## config.mk

```make
export PLATFORM = asap7
export DESIGN_NAME = mem_arbiter
export DESIGN_NICKNAME = d
export VERILOG_FILES = /design/src/rtl/mem_arbiter.sv
export SDC_FILE = /design/constraint.sdc
export NUM_CORES = 1
export LEC_CHECK = 0
export BUFFER_PORTS_ARGS = -buffer_cell BUFx2_ASAP7_75t_R
export CORE_MARGIN = 3
export CORE_UTILIZATION = 54
export CORNER = BC
export DETAILED_ROUTE_END_ITERATION = 10
export GPL_TIMING_DRIVEN = 0
export HOLD_SLACK_MARGIN = 5.0
export PLACE_DENSITY = 0.87
export SETUP_SLACK_MARGIN = 15.0
export SKIP_LAST_GASP = 1
export SYNTH_ARGS = -nofsm -noshare
export SYNTH_HDL_FRONTEND = slang
export SYNTH_SLANG_ARGS = --single-unit
```

## constraint.sdc

```tcl
# times in ps, capacitances in fF
create_clock -name clk -period 290 [get_ports clk]
set_input_delay 14.5 -clock clk [delete_from_list [all_inputs] [get_ports clk]]
set_output_delay 14.5 -clock clk [all_outputs]
set_load 10 [all_outputs]
```

## src/rtl/mem_arbiter.sv

```systemverilog
// Round-robin arbiter sharing one main-memory port
// between a data-side and an instruction-side requester.
module mem_arbiter #(
  parameter int LATENCY = 20
) (
  input  logic        clk,
  input  logic        reset,
  input  logic        d_req,
  input  logic        d_we,
  input  logic [31:0] d_addr,
  input  logic [31:0] d_wdata,
  output logic [31:0] d_rdata,
  output logic        d_done,
  input  logic        i_req,
  input  logic [31:0] i_addr,
  output logic [31:0] i_rdata,
  output logic        i_done,
  output logic        mem_en,
  output logic        mem_we,
  output logic [31:0] mem_addr,
  output logic [31:0] mem_wdata,
  input  logic [31:0] mem_rdata,
  output logic        busy
);

  typedef enum logic [1:0] {
    S_IDLE,
    S_BUSY,
    S_DONE
  } state_t;

  localparam logic [7:0] LOAD = 8'(LATENCY - 1);

  state_t      r_state;
  state_t      w_next;
  logic [7:0]  r_cnt;
  logic        r_last_d;
  logic        r_sel_d;
  logic        r_we;
  logic [31:0] r_addr;
  logic [31:0] r_wdata;
  logic [31:0] r_d_rdata;
  logic [31:0] r_i_rdata;
  logic        w_gnt_d;
  logic        w_gnt_i;
  logic        w_last;

  assign w_last = (r_state == S_BUSY) && (r_cnt == 8'd0);

  // Ties go to whichever side was not served last.
  always_comb begin
    w_next  = r_state;
    w_gnt_d = 1'b0;
    w_gnt_i = 1'b0;
    unique case (r_state)
      S_IDLE: begin
        if (d_req && (!i_req || !r_last_d)) begin
          w_gnt_d = 1'b1;
          w_next  = S_BUSY;
        end else if (i_req) begin
          w_gnt_i = 1'b1;
          w_next  = S_BUSY;
        end
      end
      S_BUSY: begin
        if (r_cnt == 8'd0) w_next = S_DONE;
      end
      S_DONE:  w_next = S_IDLE;
      default: w_next = S_IDLE;
    endcase
  end

  always_ff @(posedge clk) begin
    if (reset) begin
      r_state   <= S_IDLE;
      r_cnt     <= 8'd0;
      r_last_d  <= 1'b0;
      r_sel_d   <= 1'b0;
      r_we      <= 1'b0;
      r_addr    <= '0;
      r_wdata   <= '0;
      r_d_rdata <= '0;
      r_i_rdata <= '0;
    end else begin
      r_state <= w_next;
      if (w_gnt_d) begin
        r_sel_d  <= 1'b1;
        r_last_d <= 1'b1;
        r_we     <= d_we;
        r_addr   <= d_addr;
        r_wdata  <= d_wdata;
        r_cnt    <= LOAD;
      end else if (w_gnt_i) begin
        r_sel_d  <= 1'b0;
        r_last_d <= 1'b0;
        r_we     <= 1'b0;
        r_addr   <= i_addr;
        r_wdata  <= '0;
        r_cnt    <= LOAD;
      end else if (r_state == S_BUSY && r_cnt != 8'd0) begin
        r_cnt <= r_cnt - 8'd1;
      end
      if (w_last && !r_we) begin
        if (r_sel_d) r_d_rdata <= mem_rdata;
        else         r_i_rdata <= mem_rdata;
      end
    end
  end

  assign mem_en    = (r_state == S_BUSY);
  assign mem_we    = (r_state == S_BUSY) && r_we;
  assign mem_addr  = r_addr;
  assign mem_wdata = r_wdata;
  assign d_done    = (r_state == S_DONE) && r_sel_d;
  assign i_done    = (r_state == S_DONE) && !r_sel_d;
  assign d_rdata   = r_d_rdata;
  assign i_rdata   = r_i_rdata;
  assign busy      = (r_state != S_IDLE);

endmodule

```

==> results of run 1 <==
-- registers in the layout, indices dropped and copies added (netlist names) --
signal and cells:
r_sel_d 1, r_state 2, mem_wdata 32, mem_addr 32, i_rdata 32, d_rdata 32
r_we 1, r_cnt 8
-- critical path, stage by stage (launching register included) --
cell      delay [ps]
DFFHQNx1          35
BUFx2             26
INVx1             39
BUFx2             36
AND3x1            23
BUFx2             27
-- final cells by class --
| type | count | area (µm²) |
|---|---|---|
| buffer | 56 | 4.491 |
| clock buffer | 23 | 4.899 |
| clock inverter | 9 | 1.035 |
| fill | 408 | 10.64 |
| inverter | 139 | 6.080 |
| multi-input combinational | 309 | 32.19 |
| sequential | 140 | 40.82 |
| tap | 90 | 2.624 |
| timing repair buffer | 651 | 47.46 |
-- worst min path at each step --
stage,startpoint,endpoint,slack [ps],depth (start not counted)
2_1_floorplan,reset,r_cnt[1]$_SDFFE_PP0P_,11,1
3_3_place_gp,reset,r_cnt[1]$_SDFFE_PP0P_,29,2
3_5_place_dp,reset,r_cnt[1]$_SDFFE_PP0P_,29,2
4_1_cts,mem_rdata[10],i_rdata[10]$_SDFFE_PP0P_,-27,2
5_1_grt,d_wdata[2],mem_wdata[2]$_SDFFE_PP0P_,4,5
6_report,d_wdata[2],mem_wdata[2]$_SDFFE_PP0P_,3,5
-- where the power goes --
part / leakage, nW / internal (W) / total (W) / switching (W)
registers: 22.9 / 0.000833 / 0.000862 / 0.0000285
clock network: 5.34 / 0.000497 / 0.000840 / 0.000343
logic: 62.8 / 0.000358 / 0.000856 / 0.000498
-- cells by family after synthesis --
group	count (synthesis)
AOI/OAI and AO/OA	244
buffers and inverters	195
and+or+nand+nor	65
DFF	140
-- stage by stage --
stage / worst slack [ps] / cell area [µm²] / hold WS, ps / cells
CTS: 32.25 / 126.7 / -26.50 / 1240
detailed placement: 70.37 / 105.5 / 29.36 / 999
global placement: 71.22 / 105.5 / 29.02 / 999
global route: 17.83 / 139.6 / 4.076 / 1417
finish: 18.86 / 139.6 / 2.935 / 1417
floorplan: 85.57 / 83.59 / 10.51 / 644
-- metal layers --
layer  GRT usage  vias to the layer above  routed length (µm)
M5       0.06753                        4                 430
M3        0.2328                     1383                2011
M6             0                        0                   1
M4       0.06992                      339                 709
M2        0.2018                     5279                1075
M7             0                        -                   0
M1             -                     3562                   -
-- Yosys cell counts --
cell      number
DFFHQNx1     140
INVx1        139
OA211x2       99
AO21x1        69
BUFx2         44
OA21x2        36
AO32x1        34
OR3x1         33
AND3x1        10
BUFx3          8
AOI21x1        4
BUFx6f         4
AND2x2         3
AND4x1         3
AND5x1         3
NAND2x1        3
NOR2x1         3
NAND2x2        2
NOR3x1         2
OR2x2          2
AO22x1         1
NAND3x1        1
OA31x2         1
==> metrics.txt, run 1 <==
PD cells roughly 18,000 nW/µm²; share of layout cells above drive strength 1 0.6647; Mean Syn Cell Area 0.1298 µm²; Setup Viol. Count Final 0; Worst R2R Setup Slack between 40 and 50 ps; R2R cell count 7; largest area contributor in the netlist DFFHQNx1; post-synthesis simple-gate area fraction 0.07361; n_diodes 0; post-cts resize count 0; post-synthesis sequential area ratio 0.4884; maxcap violations 0; post-cts hold buffer count 209; Inserted Clock Buffers 17; status completed; H-tree depth reported by CTS 4; DRT Pass-1 Iters 4; post-synthesis adder-cell area fraction 0; Worst VDD drop 5647 µV; Area Growth Syn to Fin 67.02%; DR DRC count 0; max-slew violations 0; Ports 266; Worst setup SP type flop; P_leak 90.99 nW; CTS Buffer Depth 2; Total Routing Usage GR 0.1164; final total power roughly 0.0026 W; setup TNS 0 ps; core footprint around 150 µm²; Die Width 18.44 µm; Compound-Gate Fraction of Synth Area 0.3115; Yosys cell types 23; clk_skew ~8.6 ps; largest net degree at the start of global routing 17; RR Endpoint d_rdata[7]$_SDFFE_PP0P_; CTS clock-pin slew for the worst setup and hold paths 14 ps; CTS Sinks 140; Hold Crit Class in2reg; Final period util 0.9350; largest family of logic cells by synthesized area compound AO/OA/AOI/OAI gates; Initial Util 0.5563; XOR/XNOR Fraction of Synth Area 0; initial DRC count 275; root buffer cell BUFx4; Critical Path End d_done; CTS tree done; Routed Antenna Nets 0; die area 340.1 µm²; post-synthesis register bit count 140; nets 1,447; most common cell after layout, fill and taps aside BUFx2; RSZ-0062 raised after global routing no; DRT Wirelength 4.228 mm; Mapped Nets 777; port bufs 265; Overflow after GRT 0; Final Hold Viols 0; critical path required time 276 ps; Worst Path Class, Setup reg2out; # rows 45; top cell type's share of synthesized area 0.4884; Crit Path Max Fanout 10; wire length per cell after detailed routing 2.984 µm; Syn. warnings 1; f_max approximately 3700 MHz; dpl hpwl 2.235 mm; Worst Max-Slew Pin Slew 67.92 ps; post-CTS setup buffer count 0; Worst setup EP type output port; worst r2r src r_cnt[0]$_SDFFE_PP0P_; Tmin final ~270 ps; Syn Inst Count 644; Vias/cell 7.457; vias in the first global route 8,357; Placer Congestion 0.5693; worst skew pair latency 66 ps; Slew Limit Headroom 0.7877; first-pass GRT wire length 4.906 mm; Post-Synthesis Cell Area 83.59 µm²; via count 10,570; Critical Path AT 257 ps; crit path from r_sel_d$_SDFFE_PP0P_; commonest non-fill, non-tap cells in the layout 696 x BUFx2, 140 x DFFHQNx1, 139 x INVx1, 99 x OA211x2, 69 x AO21x1; Die H between 15 and 20 µm; post-layout util 0.9292; Area contributors post-synth DFFHQNx1 49%, OA211x2 14%, INVx1 7.3%
Note: power is estimated with default switching activity, not from simulation.
==> inputs of run 2 (changes only) <==
Settings changed: CTS_BUF_LIST set to BUFx16f_ASAP7_75t_R.
==> metrics.txt, run 2 (same netlist as run 1, synthesis figures left out) <==
clk_skew 7.293 ps (-1.274 ps); wire length per cell after detailed routing 2.803 µm (-6.1%); DRT Wirelength 3.599 mm (-15%); worst r2r src r_state[0]$_SDFFE_PP0P_; P_leak 85.99 nW (-5.5%); most common cell after layout, fill and taps aside BUFx2; DR DRC count 0 (unchanged); DRT Pass-1 Iters 4 (unchanged); status completed; share of layout cells above drive strength 1 0.6265 (-0.03819); Routed Antenna Nets 0 (unchanged); Tmin final 243.0 ps (-28.11 ps); Initial Util 0.5563 (unchanged); max-slew violations 0 (unchanged); Critical Path AT 229 ps (-28 ps); via count 9,486 (-10%); Crit Path Max Fanout 10 (unchanged); Die H 18.44 µm (unchanged); Worst setup EP type output port; Total Routing Usage GR 0.1167 (+0.0003113); dpl hpwl 2.235 mm (unchanged); CTS clock-pin slew for the worst setup and hold paths 9 ps (-4 ps); post-layout util 0.8740 (-0.05512); RSZ-0062 raised after global routing no; commonest non-fill, non-tap cells in the layout 562 x BUFx2, 140 x INVx1, 140 x DFFHQNx1, 99 x OA211x2, 69 x AO21x1; Area Growth Syn to Fin 57.11%; Worst setup SP type flop; CTS Buffer Depth 2 (unchanged); # rows 45 (unchanged); largest net degree at the start of global routing 17 (unchanged); R2R cell count 7 (unchanged); Layout Cells excl Fill 1,284 (-9.4%); die area 340.1 µm² (unchanged); Placed Cells 999 (unchanged); Final Hold Viols 0 (unchanged); Hold Crit Class in2reg; hold path endpoint mem_addr[28]$_SDFFE_PP0P_; Worst VDD drop 6342 µV (+12%); RR Endpoint mem_wdata[19]$_SDFFE_PP0P_; Worst Path Class, Setup reg2out; port bufs 265 (unchanged); pre-CTS WS 70.37 ps (unchanged); f_max 4115 MHz (+12%); first-pass GRT wire length 4.899 mm (-0.14%); Final period util 0.8380 (-0.09694); Worst Max-Slew Pin Slew 66.85 ps (-1.076 ps); H-tree depth reported by CTS 4 (unchanged); Ports 266 (unchanged); n_diodes 0 (unchanged); core footprint 150.2 µm² (unchanged); final total power 0.002653 W (+3.7%); Overflow after GRT 0 (unchanged); Slew Limit Headroom 0.7911 (+0.003362); nets 1,314 (-9.2%); Min-Delay Startpoint i_addr[28]; vias in the first global route 8,279 (-0.93%); CTS Sinks 140 (unchanged); root buffer cell BUFx16f; worst setup margin 46.97 ps (+28.11 ps); Worst R2R Setup Slack 60 ps (+12 ps); Setup Viol. Count Final 0 (unchanged); worst skew pair latency 48 ps (-18 ps); Vias/cell 7.388 (-0.93%); initial DRC count 303 (+10%); hold depth 3 (-2); post-CTS setup buffer count 0 (unchanged); Die Width 18.44 µm (unchanged); setup TNS 0 ps (unchanged); PD cells 20,200 nW/µm² (+10%); maxcap violations 0 (unchanged); CTS tree done; critical path required time 276 ps (about the same); Inserted Clock Buffers 17 (unchanged); Placer Congestion 0.5693 (unchanged)
[run 2: worst max-delay path: stages (launching register included)]
cell	delay (ps)
DFFHQNx1	34
BUFx2	25
INVx1	38
BUFx2	34
AND3x1	22
BUFx2	26
[run 2: layout make-up]
type	count	area (µm²)
Sequential cell	140	40.82
Clock inverter	13	1.254
Tap cell	90	2.624
Fill cell	516	18.92
Multi-Input combinational cell	309	32.19
Inverter	139	6.080
Clock buffer	19	6.094
Timing Repair Buffer	518	37.76
Buffer	56	4.491
[run 2: per-stage QoR]
step	hold slack [ps]	cell area [µm²]
6_report	6.280	131.3
5_1_grt	5.348	131.3
4_1_cts	-10.05	128.0
3_5_place_dp	29.36	105.5
3_3_place_gp	29.02	105.5
2_1_floorplan	10.51	83.59
[run 2: per-layer routing]
layer | wire length, µm | GRT usage | vias to the layer above
M7 | 0 | 0 | -
M6 | 0 | 0 | 0
M5 | 330 | 0.06660 | 0
M4 | 543 | 0.06935 | 217
M3 | 1687 | 0.2316 | 1067
M2 | 1038 | 0.2062 | 4906
M1 | - | - | 3296
[run 2: worst max path at each step]
stage / start / endpoint / cells after the start
6_report: r_sel_d$_SDFFE_PP0P_ / d_done / 5
5_1_grt: r_sel_d$_SDFFE_PP0P_ / d_done / 5
4_1_cts: r_sel_d$_SDFFE_PP0P_ / d_done / 5
3_5_place_dp: r_cnt[0]$_SDFFE_PP0P_ / d_rdata[5]$_SDFFE_PP0P_ / 6
3_3_place_gp: r_cnt[0]$_SDFFE_PP0P_ / d_rdata[5]$_SDFFE_PP0P_ / 6
2_1_floorplan: r_cnt[0]$_SDFFE_PP0P_ / d_rdata[29]$_SDFFE_PP0P_ / 6
[run 2: where the power goes]
group	internal, W	leakage, nW	switching [W]	total, W
clock network	0.000620	6.94	0.000376	0.000996
logic	0.000325	56.2	0.000470	0.000795
registers	0.000837	22.9	0.0000261	0.000863
[run 2: repair_timing]
item | CTS | global route
hold buffers | 207 | 46
endpoints found under the hold margin | 132 | 35
resized for setup | 0 | 0
